$ cat src/rtl/fifo_pkt_reader_pkg.sv
// Shared constants and FSM encoding for the packet FIFO read side.
package fifo_pkt_reader_pkg;
  localparam int FIFO_WIDTH = 9;
  localparam int LAST_BIT   = FIFO_WIDTH - 1;

  typedef logic [1:0] state_t;
  localparam state_t ST_IDLE   = 2'd0;
  localparam state_t ST_STREAM = 2'd1;
  localparam state_t ST_GAP    = 2'd2;
endpackage

$ cat src/rtl/fifo_pkt_reader_if.sv
// FIFO head pins plus downstream valid/ready stream; master is the reader.
interface fifo_pkt_reader_if #(parameter int WIDTH = 9);
  logic [WIDTH-1:0] fifo_data;
  logic             fifo_empty;
  logic             fifo_rd;
  logic [WIDTH-2:0] out_data;
  logic             out_last;
  logic             out_valid;
  logic             out_ready;

  modport master (input fifo_data, fifo_empty, out_ready,
                  output fifo_rd, out_data, out_last, out_valid);
  modport slave  (output fifo_data, fifo_empty, out_ready,
                  input fifo_rd, out_data, out_last, out_valid);
endinterface

$ cat src/rtl/fifo_pkt_reader_rd_out_reg.sv
// Single-entry output register: loads on pop, holds data while stalled.
module rd_out_reg #(
  parameter int DW = 8
) (
  input  logic          clk,
  input  logic          rstp,
  input  logic          load,
  input  logic [DW-1:0] in_data,
  input  logic          in_last,
  input  logic          out_ready,
  output logic [DW-1:0] out_data,
  output logic          out_last,
  output logic          out_valid
);
  logic [DW-1:0] data_q, data_d;
  logic          last_q, last_d;
  logic          valid_q, valid_d;

  // load is only raised when the slot is empty or draining this cycle
  always_comb begin
    data_d  = data_q;
    last_d  = last_q;
    valid_d = valid_q;
    if (load) begin
      data_d  = in_data;
      last_d  = in_last;
      valid_d = 1'b1;
    end else if (out_ready) begin
      valid_d = 1'b0;
    end
  end

  always_ff @(posedge clk or posedge rstp) begin
    if (rstp) begin
      data_q  <= '0;
      last_q  <= 1'b0;
      valid_q <= 1'b0;
    end else begin
      data_q  <= data_d;
      last_q  <= last_d;
      valid_q <= valid_d;
    end
  end

  assign out_data  = data_q;
  assign out_last  = last_q;
  assign out_valid = valid_q;
endmodule

$ cat src/rtl/fifo_pkt_reader.sv
// Packet FIFO reader: FSM (IDLE/STREAM/GAP), inter-packet gap and length count.
module fifo_pkt_reader
  import fifo_pkt_reader_pkg::*;
#(
  parameter int WIDTH      = FIFO_WIDTH,
  parameter int GAP_CYCLES = 2,
  parameter int LEN_W      = 8
) (
  input  logic               clk,
  input  logic               rstp,
  input  logic               enable,
  fifo_pkt_reader_if.master  bus,
  output logic               pkt_done,
  output logic [LEN_W-1:0]   pkt_len,
  output logic               len_err,
  output logic               busy
);
  localparam int LB    = WIDTH - 1;
  localparam int GAP_W = (GAP_CYCLES > 0) ? $clog2(GAP_CYCLES + 1) : 1;
  localparam logic [GAP_W-1:0] GAP_LOAD = GAP_W'(GAP_CYCLES);
  localparam logic [GAP_W-1:0] GAP_ONE  = GAP_W'(1);
  localparam logic [LEN_W-1:0] LEN_MAX  = '1;

  state_t           state_q, state_d;
  logic [GAP_W-1:0] gap_q, gap_d;
  logic [LEN_W-1:0] cnt_q, cnt_d;
  logic [LEN_W-1:0] pkt_len_q, pkt_len_d;
  logic             len_err_q, len_err_d;
  logic             pkt_done_q, pkt_done_d;

  logic             pop, pop_last, hs;
  logic [LEN_W-1:0] cnt_inc;

  assign pop      = (state_q == ST_STREAM) && !bus.fifo_empty &&
                    (!bus.out_valid || bus.out_ready);
  assign pop_last = pop && bus.fifo_data[LB];
  assign hs       = bus.out_valid && bus.out_ready;
  assign cnt_inc  = (cnt_q == LEN_MAX) ? LEN_MAX : cnt_q + 1'b1;

  always_comb begin
    state_d    = state_q;
    gap_d      = gap_q;
    cnt_d      = cnt_q;
    pkt_len_d  = pkt_len_q;
    len_err_d  = len_err_q;
    pkt_done_d = hs && bus.out_last;
    case (state_q)
      ST_IDLE:
        if (enable && !bus.fifo_empty) state_d = ST_STREAM;
      ST_STREAM:
        if (pop_last) begin
          if (GAP_CYCLES == 0) begin
            state_d = ST_IDLE;
          end else begin
            state_d = ST_GAP;
            gap_d   = GAP_LOAD;
          end
        end
      ST_GAP: begin
        // last gap cycle is the one where the counter is about to hit zero
        gap_d = gap_q - 1'b1;
        if (gap_q <= GAP_ONE) state_d = ST_IDLE;
      end
      default: state_d = ST_IDLE;
    endcase
    if (hs) begin
      if (cnt_inc == LEN_MAX) len_err_d = 1'b1;
      if (bus.out_last) begin
        pkt_len_d = cnt_inc;
        cnt_d     = '0;
      end else begin
        cnt_d     = cnt_inc;
      end
    end
  end

  always_ff @(posedge clk or posedge rstp) begin
    if (rstp) begin
      state_q    <= ST_IDLE;
      gap_q      <= '0;
      cnt_q      <= '0;
      pkt_len_q  <= '0;
      len_err_q  <= 1'b0;
      pkt_done_q <= 1'b0;
    end else begin
      state_q    <= state_d;
      gap_q      <= gap_d;
      cnt_q      <= cnt_d;
      pkt_len_q  <= pkt_len_d;
      len_err_q  <= len_err_d;
      pkt_done_q <= pkt_done_d;
    end
  end

  rd_out_reg #(.DW(WIDTH - 1)) u_out (
    .clk       (clk),
    .rstp      (rstp),
    .load      (pop),
    .in_data   (bus.fifo_data[LB-1:0]),
    .in_last   (bus.fifo_data[LB]),
    .out_ready (bus.out_ready),
    .out_data  (bus.out_data),
    .out_last  (bus.out_last),
    .out_valid (bus.out_valid)
  );

  assign bus.fifo_rd = pop;
  assign pkt_done    = pkt_done_q;
  assign pkt_len     = pkt_len_q;
  assign len_err     = len_err_q;
  assign busy        = (state_q != ST_IDLE);
endmodule

$ cat src/flat_wrapper.sv
// flat-port wrapper written by rule: the top's interface ports become plain ports
module fifo_pkt_reader_flat import fifo_pkt_reader_pkg::*;
#(
  parameter int WIDTH      = FIFO_WIDTH,
  parameter int GAP_CYCLES = 2,
  parameter int LEN_W      = 8
)
  (clk, rstp, enable, pkt_done, pkt_len, len_err, busy, bus_fifo_data, bus_fifo_empty, bus_out_ready, bus_fifo_rd, bus_out_data, bus_out_last, bus_out_valid);
  fifo_pkt_reader_if #(.WIDTH(WIDTH)) bus_i ();
  input  logic clk;
  input  logic rstp;
  input  logic enable;
  output logic pkt_done;
  output logic [LEN_W-1:0] pkt_len;
  output logic len_err;
  output logic busy;
  input wire logic [$bits(bus_i.fifo_data)-1:0] bus_fifo_data;
  input wire logic [$bits(bus_i.fifo_empty)-1:0] bus_fifo_empty;
  input wire logic [$bits(bus_i.out_ready)-1:0] bus_out_ready;
  output wire logic [$bits(bus_i.fifo_rd)-1:0] bus_fifo_rd;
  output wire logic [$bits(bus_i.out_data)-1:0] bus_out_data;
  output wire logic [$bits(bus_i.out_last)-1:0] bus_out_last;
  output wire logic [$bits(bus_i.out_valid)-1:0] bus_out_valid;
  assign bus_i.fifo_data = bus_fifo_data;
  assign bus_i.fifo_empty = bus_fifo_empty;
  assign bus_i.out_ready = bus_out_ready;
  assign bus_fifo_rd = bus_i.fifo_rd;
  assign bus_out_data = bus_i.out_data;
  assign bus_out_last = bus_i.out_last;
  assign bus_out_valid = bus_i.out_valid;
  fifo_pkt_reader #(.WIDTH(WIDTH), .GAP_CYCLES(GAP_CYCLES), .LEN_W(LEN_W)) u_core (.clk(clk), .rstp(rstp), .enable(enable), .bus(bus_i), .pkt_done(pkt_done), .pkt_len(pkt_len), .len_err(len_err), .busy(busy));
endmodule
$ cat config.mk
export PLATFORM = asap7
export DESIGN_NAME = fifo_pkt_reader_flat
export DESIGN_NICKNAME = d
export VERILOG_FILES = /design/src/rtl/fifo_pkt_reader_pkg.sv /design/src/rtl/fifo_pkt_reader_if.sv /design/src/rtl/fifo_pkt_reader_rd_out_reg.sv /design/src/rtl/fifo_pkt_reader.sv /design/src/flat_wrapper.sv
export SDC_FILE = /design/constraint.sdc
export NUM_CORES = 1
export LEC_CHECK = 0
export BUFFER_PORTS_ARGS = -buffer_cell BUFx2_ASAP7_75t_R
export CAP_MARGIN = 20
export CORE_MARGIN = 0.5
export CORE_UTILIZATION = 30
export CORNER = TC
export DETAILED_ROUTE_END_ITERATION = 8
export HOLD_SLACK_MARGIN = 12.0
export MAX_ROUTING_LAYER = M5
export PLACE_DENSITY = 0.51
export SKIP_CTS_REPAIR_TIMING = 1
export SYNTH_ARGS = -nofsm -noshare
export SYNTH_HDL_FRONTEND = slang
export SYNTH_HIERARCHICAL = 1
export SYNTH_MINIMUM_KEEP_SIZE = 0
export SYNTH_SLANG_ARGS = --single-unit
$ cat constraint.sdc
# times in ps, capacitances in fF
create_clock -name clk -period 310 [get_ports clk]
set_input_delay 77.5 -clock clk [delete_from_list [all_inputs] [get_ports clk]]
set_output_delay 77.5 -clock clk [all_outputs]
set_load 10 [all_outputs]
==> results of run 1 <==
[synth_stat cells (2+ instances only)]
| library cell | n |
|---|---|
| AOI21x1 | 7 |
| AND2x2 | 2 |
| AO21x1 | 8 |
| BUFx6f | 2 |
| NOR2x1 | 6 |
| OR3x1 | 8 |
| DFFASRHQNx1 | 32 |
| OAI22x1 | 3 |
| BUFx2 | 5 |
| OR4x1 | 4 |
| AOI211x1 | 2 |
| TIEHIx1 | 2 |
| OA21x2 | 15 |
| OAI21x1 | 4 |
| NAND2x1 | 15 |
| XOR2x2 | 2 |
| OR2x2 | 4 |
| INVx1 | 29 |
| XNOR2x2 | 2 |
| AND3x1 | 4 |
[kinds of logic (layout without fill, tap and decap cells)]
group | Yosys count | in the layout | share of synthesized area [%]
simple gates | 46 | 46 | 17.62
compound gates | 42 | 42 | 19.43
flops | 32 | 32 | 50.36
other cells | 2 | 32 | 0.3632
buf+inv | 40 | 81 | 9.564
xor+xnor | 4 | 4 | 2.663
[worst reg2reg max path, stage by stage (launching register included)]
cell,delay [ps]
DFFASRHQNx1,90
OR5x1,75
AND2x2,35
AO21x1,30
OAI22x1,16
[sequential cells by signal, summed over array words and instances, names as in the netlist, 2 cells and up]
| register | cells |
|---|---|
| u_core/cnt_q | 8 |
| u_core/pkt_len | 8 |
| u_core/u_out/out_data | 8 |
| u_core/gap_q | 2 |
| u_core/state_q | 2 |
[metal layers]
layer,track usage [%],vias up,share of wire (%)
M2,12.07,848,45
M5,1.496,0,2.0
M3,9.745,54,46
M7,-,-,0
M4,1.895,16,6.1
M6,-,0,0
M1,-,638,-
[layout by cell type (no fill, tap or decap)]
cell type / instances
OA211x2: 1
INVx4: 1
OR2x2: 4
AOI22x1: 1
DFFASRHQNx1: 32
AND2x4: 1
BUFx3: 8
INVx3: 1
INVx5: 1
OAI21x1: 4
OR4x1: 4
TIEHIx1: 32
BUFx8: 1
AO32x1: 1
AO21x1: 8
BUFx2: 40
OR3x1: 8
OR5x1: 1
AOI21x1: 7
XNOR2x2: 2
AND3x1: 4
NOR3x1: 1
INVx2: 1
XOR2x2: 2
NAND2x1: 15
INVx1: 28
NOR2x1: 6
OAI22x1: 3
AOI211x1: 2
AND2x2: 2
OA21x2: 15
[report_power, final]
group          switching (mW)  internal (mW)  total [mW]
Combinational           0.250          0.123       0.372
Sequential             0.0338          0.181       0.215
Clock                  0.0424         0.0318      0.0742
Total                   0.326          0.336       0.662
[area by class of cell]
cell class / instances / share of cell area (%)
tie: 32 / 4.611
clock buffer: 7 / 2.017
inverter: 31 / 4.803
timing repair buffer: 42 / 10.47
multi-input combinational: 92 / 31.51
sequential: 32 / 39.96
tap: 66 / 6.340
clock inverter: 1 / 0.2882
[worst paths after layout]
| check | start | endpoint | slack (ps) |
|---|---|---|---|
| worst min register to register | u_core/pkt_len[7]$_DFFE_PP0P_ | u_core/pkt_len[7]$_DFFE_PP0P_ | 57 |
| worst max register to register | u_core/cnt_q[1]$_DFFE_PP0P_ | u_core/cnt_q[5]$_DFFE_PP0P_ | 48 |
| max in group asynchronous | rstp | u_core/pkt_len[3]$_DFFE_PP0P_ | 199 |
| worst max-delay path | u_core/u_out/out_valid$_DFFE_PP0P_ | bus_fifo_rd | 16 |
| worst min-delay path | bus_out_ready | u_core/u_out/out_valid$_DFFE_PP0P_ | 37 |
| min in group asynchronous | rstp | u_core/u_out/out_data[1]$_DFFE_PP0P_ | 38 |
==> flow_summary.json, run 1 <==
{
  "dieArea_um2": 99.20,
  "cap_violations": 0,
  "initial_core_util_pct": 30.34,
  "worst-path-buf-inv": 3,
  "cp_top_family": "flip-flops",
  "netlist_area_um2": 24.09,
  "cp.depth": 4,
  "synth_top_area_share_pct": 50.36,
  "rsz0062_at_grt": "false",
  "placed_cell_area_um2": 29.54,
  "min_period_over_period_pct": 94.88,
  "netlist_instances": 166,
  "synth-seq-cells": 32,
  "regArea_um2": 12.13,
  "min_path_type": "primary input to register",
  "cts_made_buffers": 5,
  "holdWs_ps": 36.99,
  "fmax_ghz": 3.400,
  "hold_viol_final": 0,
  "setup_viol": 0,
  "synth_ff_type": "DFFASRHQNx1",
  "slowest_delay_ps": 70,
  "crit_type": "register to output pin",
  "syn_area_per_cell_um2": 0.1451,
  "dpl.hpwl_um": 296,
  "p_leak_nw": 19.92,
  "gp_congestion": 0.5430,
  "cp.arrival_ps": 217,
  "path_clk_slew_ps": 32,
  "slew_headroom_pct": 36.16,
  "drt_wl_total_um": 394,
  "fill_cells": 453,
  "m4_length_um": 24,
  "drive_gt1_share_pct": 33.76,
  "dr_total_vias": 1556,
  "grt.overflow.total": 0,
  "worst_slew_pin_slew_ps": 204.3,
  "final_cell_area_um2": 30.36,
  "routedLengthm2_um": 179,
  "ir_drop_uv": 4437,
  "insertion_delay_ps": 51,
  "num_rows": 33,
  "synth_warnings": 34,
  "setup_ws_ps": 15.88,
  "fin_skew_ps": 5.129,
  "antenna_left": 0,
  "grt_max_degree": 23,
  "cts_tree": "built",
  "min_path_cells": 2,
  "final_nets": 250,
  "antenna-diode-count": 0,
  "ios": 36,
  "clock_sinks": 32,
  "finalCriticalPeriod_ps": 294.1,
  "drt_first_iter_violations": 25,
  "dr.pass1.iters": 2,
  "cp-start-kind": "register",
  "via_per_inst": 5.135,
  "final_max_slew_viol_count": 0,
  "synth_cell_types": 30,
  "crit_chain": "INVx2 > INVx1 > OA211x2 > BUFx3",
  "clk_path_buf_depth": 2,
  "power_mw": 0.6617,
  "track_usage_pct": 6.662,
  "die_x_um": 9.960,
  "multi_input_area_um2": 9.564,
  "grt_first_pass_wirelength_um": 638,
  "cts-htree-levels": 2,
  "synthToLayoutAreaGrowth_pct": 26.03,
  "outcome": "finished, final reports clean",
  "synthTopCellsByArea": "DFFASRHQNx1 50%, OA21x2 6.4%, NAND2x1 5.4%",
  "synth_seq_area_share_pct": 50.36,
  "die_y_um": 9.960,
  "async_reset_ff_share_pct": 100.0,
  "core-area_um2": 79.39,
  "r2r_cells": 4,
  "first_global_vias": 1440,
  "final-instance-count-excl-fill": 303,
  "cp.required_ps": 233,
  "drc": 0,
  "crit_fanout": 4,
  "synth_top_area_cell": "DFFASRHQNx1",
  "power.density_nw_per_um2": 21800,
  "setup_tns_ps": 0,
  "cpMaxStageDelayCell": "DFFASRHQNx1",
  "cp-end-kind": "output pin",
  "wl_m3_um": 181,
  "portBuffers": 35,
  "dp_slack_ps": 39.74,
  "wl_per_cell_um": 1.300,
  "dp_cells": 294,
  "fin_util_pct": 38.24,
  "cts_root_buffer": "BUFx2"
}
(Power assumes the default switching activity.)
==> inputs of run 2 (changes only) <==
--- a/config.mk
+++ b/config.mk
@@ -5,6 +5,7 @@
 export SDC_FILE = /design/constraint.sdc
 export NUM_CORES = 1
 export LEC_CHECK = 0
+export ABC_AREA = 1
 export BUFFER_PORTS_ARGS = -buffer_cell BUFx2_ASAP7_75t_R
 export CAP_MARGIN = 20
 export CORE_MARGIN = 0.5
==> run 2 against run 1 <==
Synthesized cell count is 1.2% higher; critical path type unchanged; highest routed layer unchanged; non-clock buffer count fell by 4; register-to-register slack about the same; count of clock-buffer cells in the layout unchanged; critical path depth is the same.
==> flow_summary.json, run 2 <==
{
  "first_global_vias": 1479,
  "rrSetupSlack_ps": 49,
  "power_mw": 0.6242,
  "fill_cells": 418,
  "netlist_area_um2": 24.54,
  "clk_path_buf_depth": 2,
  "power.density_nw_per_um2": 20480,
  "regArea_um2": 12.13,
  "drt_wl_total_um": 376,
  "final_common_cell": "BUFx2",
  "synth_ff_type": "DFFASRHQNx1",
  "synthTopCellsByArea": "DFFASRHQNx1 49%, OAI21x1 8.1%, NAND2x1 7.1%",
  "cts-htree-levels": 2,
  "num_rows": 33,
  "track_usage_pct": 6.722,
  "grt_max_degree": 23,
  "cp.required_ps": 233,
  "cap_violations": 0,
  "clock_sinks": 32,
  "drive_gt1_share_pct": 29.41,
  "rr_startpoint": "u_core/cnt_q[1]$_DFFE_PP0P_",
  "layout_common_cells": "39 x BUFx2, 37 x INVx1, 32 x DFFASRHQNx1, 32 x TIEHIx1, 20 x NAND2x1",
  "finalCriticalPeriod_ps": 301.4,
  "core-area_um2": 79.87,
  "setup_viol": 0,
  "gp_congestion": 0.5433,
  "antenna-diode-count": 0,
  "slew_headroom_pct": 40.05,
  "dr_total_vias": 1531,
  "syn_area_per_cell_um2": 0.1461,
  "path_clk_slew_ps": 32,
  "min_path_cells": 2,
  "dpl.hpwl_um": 294.6,
  "placed_cell_area_um2": 29.64,
  "final_max_slew_viol_count": 0,
  "portBuffers": 35,
  "min-delay-start": "bus_out_ready",
  "multi_input_area_um2": 9.623,
  "die_x_um": 10.04,
  "async_reset_ff_share_pct": 100.0,
  "p_leak_nw": 19.59,
  "synth_cell_types": 29,
  "synth_top_area_share_pct": 49.44,
  "crit_fanout": 5,
  "grt_first_pass_wirelength_um": 652,
  "dr.pass1.iters": 2,
  "final_nets": 252,
  "ios": 36,
  "outcome": "finished, final reports clean",
  "cp-start-kind": "register",
  "r2r_cells": 7,
  "final_cell_area_um2": 30.47,
  "cts_made_buffers": 5,
  "fin_skew_ps": 5.446,
  "crit_type": "register to output pin",
  "hold_viol_final": 0,
  "antenna_left": 0,
  "synthToLayoutAreaGrowth_pct": 24.18,
  "cp-end-kind": "output pin",
  "via_per_inst": 5.036,
  "wl_per_cell_um": 1.237,
  "synth_warnings": 34,
  "min_path_type": "primary input to register",
  "insertion_delay_ps": 52,
  "synth.most_common_cell": "INVx1",
  "rr_endpoint": "u_core/pkt_len[4]$_DFFE_PP0P_",
  "min_period_over_period_pct": 97.22,
  "drc": 0,
  "cp.arrival_ps": 224,
  "worst_slew_pin_slew_ps": 191.8,
  "cts_tree": "built",
  "rsz0062_at_grt": "false",
  "synth_seq_area_share_pct": 49.44,
  "netlist_instances": 168,
  "synth_common_cells": "38 x INVx1, 32 x DFFASRHQNx1, 20 x NAND2x1",
  "grt.overflow.total": 0,
  "fmax_ghz": 3.318,
  "initial_core_util_pct": 30.72,
  "drt_first_iter_violations": 5,
  "die_y_um": 10.04,
  "synth_top_area_cell": "DFFASRHQNx1",
  "holdPathEnd": "u_core/u_out/out_valid$_DFFE_PP0P_",
  "dieArea_um2": 100.9,
  "ir_drop_uv": 2871,
  "synth-seq-cells": 32,
  "cts_root_buffer": "BUFx2"
}
==> run 2: changes by cell type in the layout (fill, tap and decap cells not counted), sizes merged, moves of 4 or more <==
cell   change
BUF        -4
OAI21     +13
OR4        -4
OR3        -7
OR2        -4
INV        +8
AOI21      -6
NAND2      +6
OA21      -14
NOR2       +6
==> run 2: cell type report <==
type / instances / share of cell area [%]
Sequential cell: 32 / 39.81
Inverter: 40 / 6.077
Timing Repair Buffer: 38 / 9.282
Multi-Input combinational cell: 89 / 31.58
Clock buffer: 7 / 2.344
Tap cell: 66 / 6.316
Tie cell: 32 / 4.593
==> run 2: metal layers <==
metal / GRT usage (%) / routed length, µm / vias up
M7: - / 0 / -
M6: - / 0 / 0
M5: 1.741 / 10 / 0
M4: 1.964 / 25 / 15
M3: 8.566 / 159 / 62
M2: 13.43 / 181 / 834
M1: - / - / 620
==> run 2: power by group <==
part | total [mW] | internal, mW | switching, mW
Clock | 0.0783 | 0.0379 | 0.0403
Combinational | 0.334 | 0.108 | 0.227
Sequential | 0.211 | 0.170 | 0.0415
Total | 0.624 | 0.316 | 0.308
==> run 2: critical path, stage by stage (launching register included) <==
cell and delay (ps):
DFFASRHQNx1 71, INVx2 18, NAND2x1 16, AND4x1 33
BUFx3 33
==> run 2: cell families (layout without fill, tap and decap cells) <==
| group | after synthesis | count (layout) | synth area share [%] |
|---|---|---|---|
| AND/OR/NAND/NOR | 45 | 45 | 17.94 |
| buffers and inverters | 45 | 85 | 10.99 |
| AO/OA/AOI/OAI | 40 | 40 | 18.66 |
| flip-flops | 32 | 32 | 49.44 |
| XOR/XNOR | 4 | 4 | 2.614 |
| other | 2 | 32 | 0.3565 |
==> run 2: metrics by stage <==
stage,setup TNS (ps),hold WS (ps),std cells,util [%],setup slack [ps]
after detailed placement,0,56.87,296,37.11,32.36
after global routing,0,35.65,304,38.15,1.156
after global placement,0,56.28,296,37.11,34.89
final,0,35.43,304,38.15,8.623
after floorplan,0,53.57,198,-,1.852
after CTS,-4.837,36.21,303,38.01,-4.837
==> run 2: worst max path at each step <==
stage / start / end / slack [ps] / cells after the start
floorplan: u_core/u_out/out_valid$_DFFE_PP0P_ / u_core/u_out/out_valid$_DFFE_PP0P_ / 2 / 8
global placement: bus_out_ready / u_core/state_q[0]$_DFFE_PP0P_ / 35 / 7
detailed placement: bus_out_ready / u_core/state_q[0]$_DFFE_PP0P_ / 32 / 7
CTS: u_core/u_out/out_valid$_DFFE_PP0P_ / bus_fifo_rd / -5 / 4
global route: u_core/state_q[0]$_DFFE_PP0P_ / bus_fifo_rd / 1 / 3
finish: u_core/u_out/out_valid$_DFFE_PP0P_ / bus_fifo_rd / 9 / 4
==> inputs of run 3 (changes only) <==
==> constraint.sdc (replaced) <==
# times in ps, capacitances in fF
create_clock -name clk -period 340 [get_ports clk]
set_input_delay 85 -clock clk [delete_from_list [all_inputs] [get_ports clk]]
set_output_delay 85 -clock clk [all_outputs]
set_load 10 [all_outputs]
==> run 3 against run 2 <==
First-iteration DRC count grew to 3.4 times the previous value; combinational power is 9.3% lower; non-clock buffer count stayed put; sequential power is 9% lower; routed wire length is 0.27% higher; via count is 0.26% lower; critical path depth stayed put; worst setup slack better by 7.7 ps; clock skew is 0.081 ps lower; core utilization is 0.055 points higher; final cell count is 0.33% higher; register-to-register slack better by 31 ps; critical path type unchanged; critical endpoint unchanged; largest power group unchanged.
==> flow_summary.json, run 3 (synthesis results as in run 2) <==
{
  "path_clk_slew_ps": 33,
  "wl_per_cell_um": 1.236,
  "finalCriticalPeriod_ps": 323.7,
  "rsz0062_at_grt": "false",
  "cp-end-kind": "output pin",
  "outcome": "finished, final reports clean",
  "crit_fanout": 5,
  "gp_congestion": 0.5453,
  "final_nets": 252,
  "via_per_inst": 5.007,
  "cts-htree-levels": 2,
  "cp.required_ps": 255,
  "fmax_ghz": 3.089,
  "final_max_slew_viol_count": 0,
  "layout_common_cells": "40 x BUFx2, 38 x INVx1, 32 x DFFASRHQNx1, 32 x TIEHIx1, 20 x NAND2x1",
  "dr_total_vias": 1527,
  "final_cell_area_um2": 30.52,
  "drt_wl_total_um": 377,
  "dieArea_um2": 100.9,
  "grt_max_degree": 23,
  "wl_m3_um": 159,
  "grt_first_pass_wirelength_um": 641,
  "placed_cell_area_um2": 29.73,
  "min_period_over_period_pct": 95.21,
  "fill_cells": 408,
  "portBuffers": 35,
  "antenna-diode-count": 0,
  "cp.arrival_ps": 239,
  "final_common_cell": "BUFx2",
  "num_rows": 33,
  "drive_gt1_share_pct": 29.29,
  "ir_drop_uv": 3012,
  "drt_first_iter_violations": 17,
  "core-area_um2": 79.87,
  "antenna_left": 0,
  "cts_tree": "built",
  "dpl.hpwl_um": 287.2,
  "slew_headroom_pct": 40.73,
  "cts_root_buffer": "BUFx2",
  "ios": 36,
  "crit_type": "register to output pin",
  "track_usage_pct": 6.696,
  "p_leak_nw": 19.67,
  "clock_sinks": 32,
  "m4_length_um": 25,
  "drc": 0,
  "min_path_type": "primary input to register",
  "cp-start-kind": "register",
  "insertion_delay_ps": 52,
  "setup_viol": 0,
  "power.density_nw_per_um2": 18680,
  "dr.pass1.iters": 3,
  "cts_made_buffers": 5,
  "setup_tns_ps": 0,
  "die_x_um": 10.04,
  "initial_core_util_pct": 30.72,
  "hold_viol_final": 0,
  "die_y_um": 10.04,
  "first_global_vias": 1438,
  "synthToLayoutAreaGrowth_pct": 24.36,
  "grt.overflow.total": 0,
  "fin_skew_ps": 5.366,
  "routedLengthm2_um": 180,
  "clk_path_buf_depth": 2,
  "worst_slew_pin_slew_ps": 189.7,
  "cap_violations": 0
}
-- run 3: changes by cell type in the layout (fill, tap and decap cells not counted), sizes merged --
| cell | previous run | this run |
|---|---|---|
| INV | 40 | 41 |
-- run 3: path summary, 6_finish.rpt --
check,slack (ps),startpoint,depth (start not counted),end
worst max-delay path,16,u_core/u_out/out_valid$_DFFE_PP0P_,4,bus_fifo_rd
worst min-delay path,42,bus_out_ready,2,u_core/u_out/out_valid$_DFFE_PP0P_
worst max register to register,80,u_core/u_out/out_valid$_DFFE_PP0P_,6,u_core/state_q[0]$_DFFE_PP0P_
worst min register to register,54,u_core/len_err$_DFFE_PP0P_,1,u_core/len_err$_DFFE_PP0P_
max in group asynchronous,227,rstp,2,u_core/pkt_len[3]$_DFFE_PP0P_
min in group asynchronous,45,rstp,2,u_core/u_out/out_data[5]$_DFFE_PP0P_
-- run 3: area by class of cell --
cell class / instances / area, µm² / share of cell area, %
Tie cell: 32 / 1.400 / 4.587
Clock inverter: 1 / 0.07290 / 0.2389
Inverter: 40 / 1.837 / 6.020
Tap cell: 66 / 1.925 / 6.307
Multi-Input combinational cell: 89 / 9.623 / 31.53
Sequential cell: 32 / 12.13 / 39.75
Timing Repair Buffer: 38 / 2.814 / 9.221
Clock buffer: 7 / 0.7144 / 2.341
-- run 3: metal layers --
layer | vias to the layer above | part of all wire [%] | global-route usage [%]
M2 | 828 | 48 | 12.92
M5 | 0 | 3.2 | 2.208
M6 | 0 | 0 | -
M1 | 621 | - | -
M3 | 60 | 42 | 8.660
M7 | - | 0 | -
M4 | 18 | 6.6 | 1.800
-- run 3: where the power goes --
part	switching, mW	internal [mW]	total, mW
Combinational	0.206	0.0964	0.303
Clock	0.0393	0.0357	0.0750
Sequential	0.0372	0.155	0.192
Total	0.283	0.287	0.570
-- run 3: stage by stage --
step | hold WS [ps] | worst slack, ps | util (%) | cells | total power [mW]
floorplan | 53.57 | 31.85 | - | 198 | 0.4612
global placement | 56.55 | 54.14 | 37.22 | 297 | 0.5002
detailed placement | 56.94 | 53.29 | 37.22 | 297 | 0.5000
CTS | 39.57 | 13.00 | 38.21 | 305 | 0.5739
global route | 38.71 | 3.531 | 38.21 | 305 | 0.5903
finish | 42.39 | 16.28 | 38.21 | 305 | 0.5699
-- run 3: worst max-delay path, cell delays in order (launching register included) --
cell and delay, ps:
DFFASRHQNx1 69, INVx1 25, NAND2x1 19, AND4x1 34, BUFx2 40
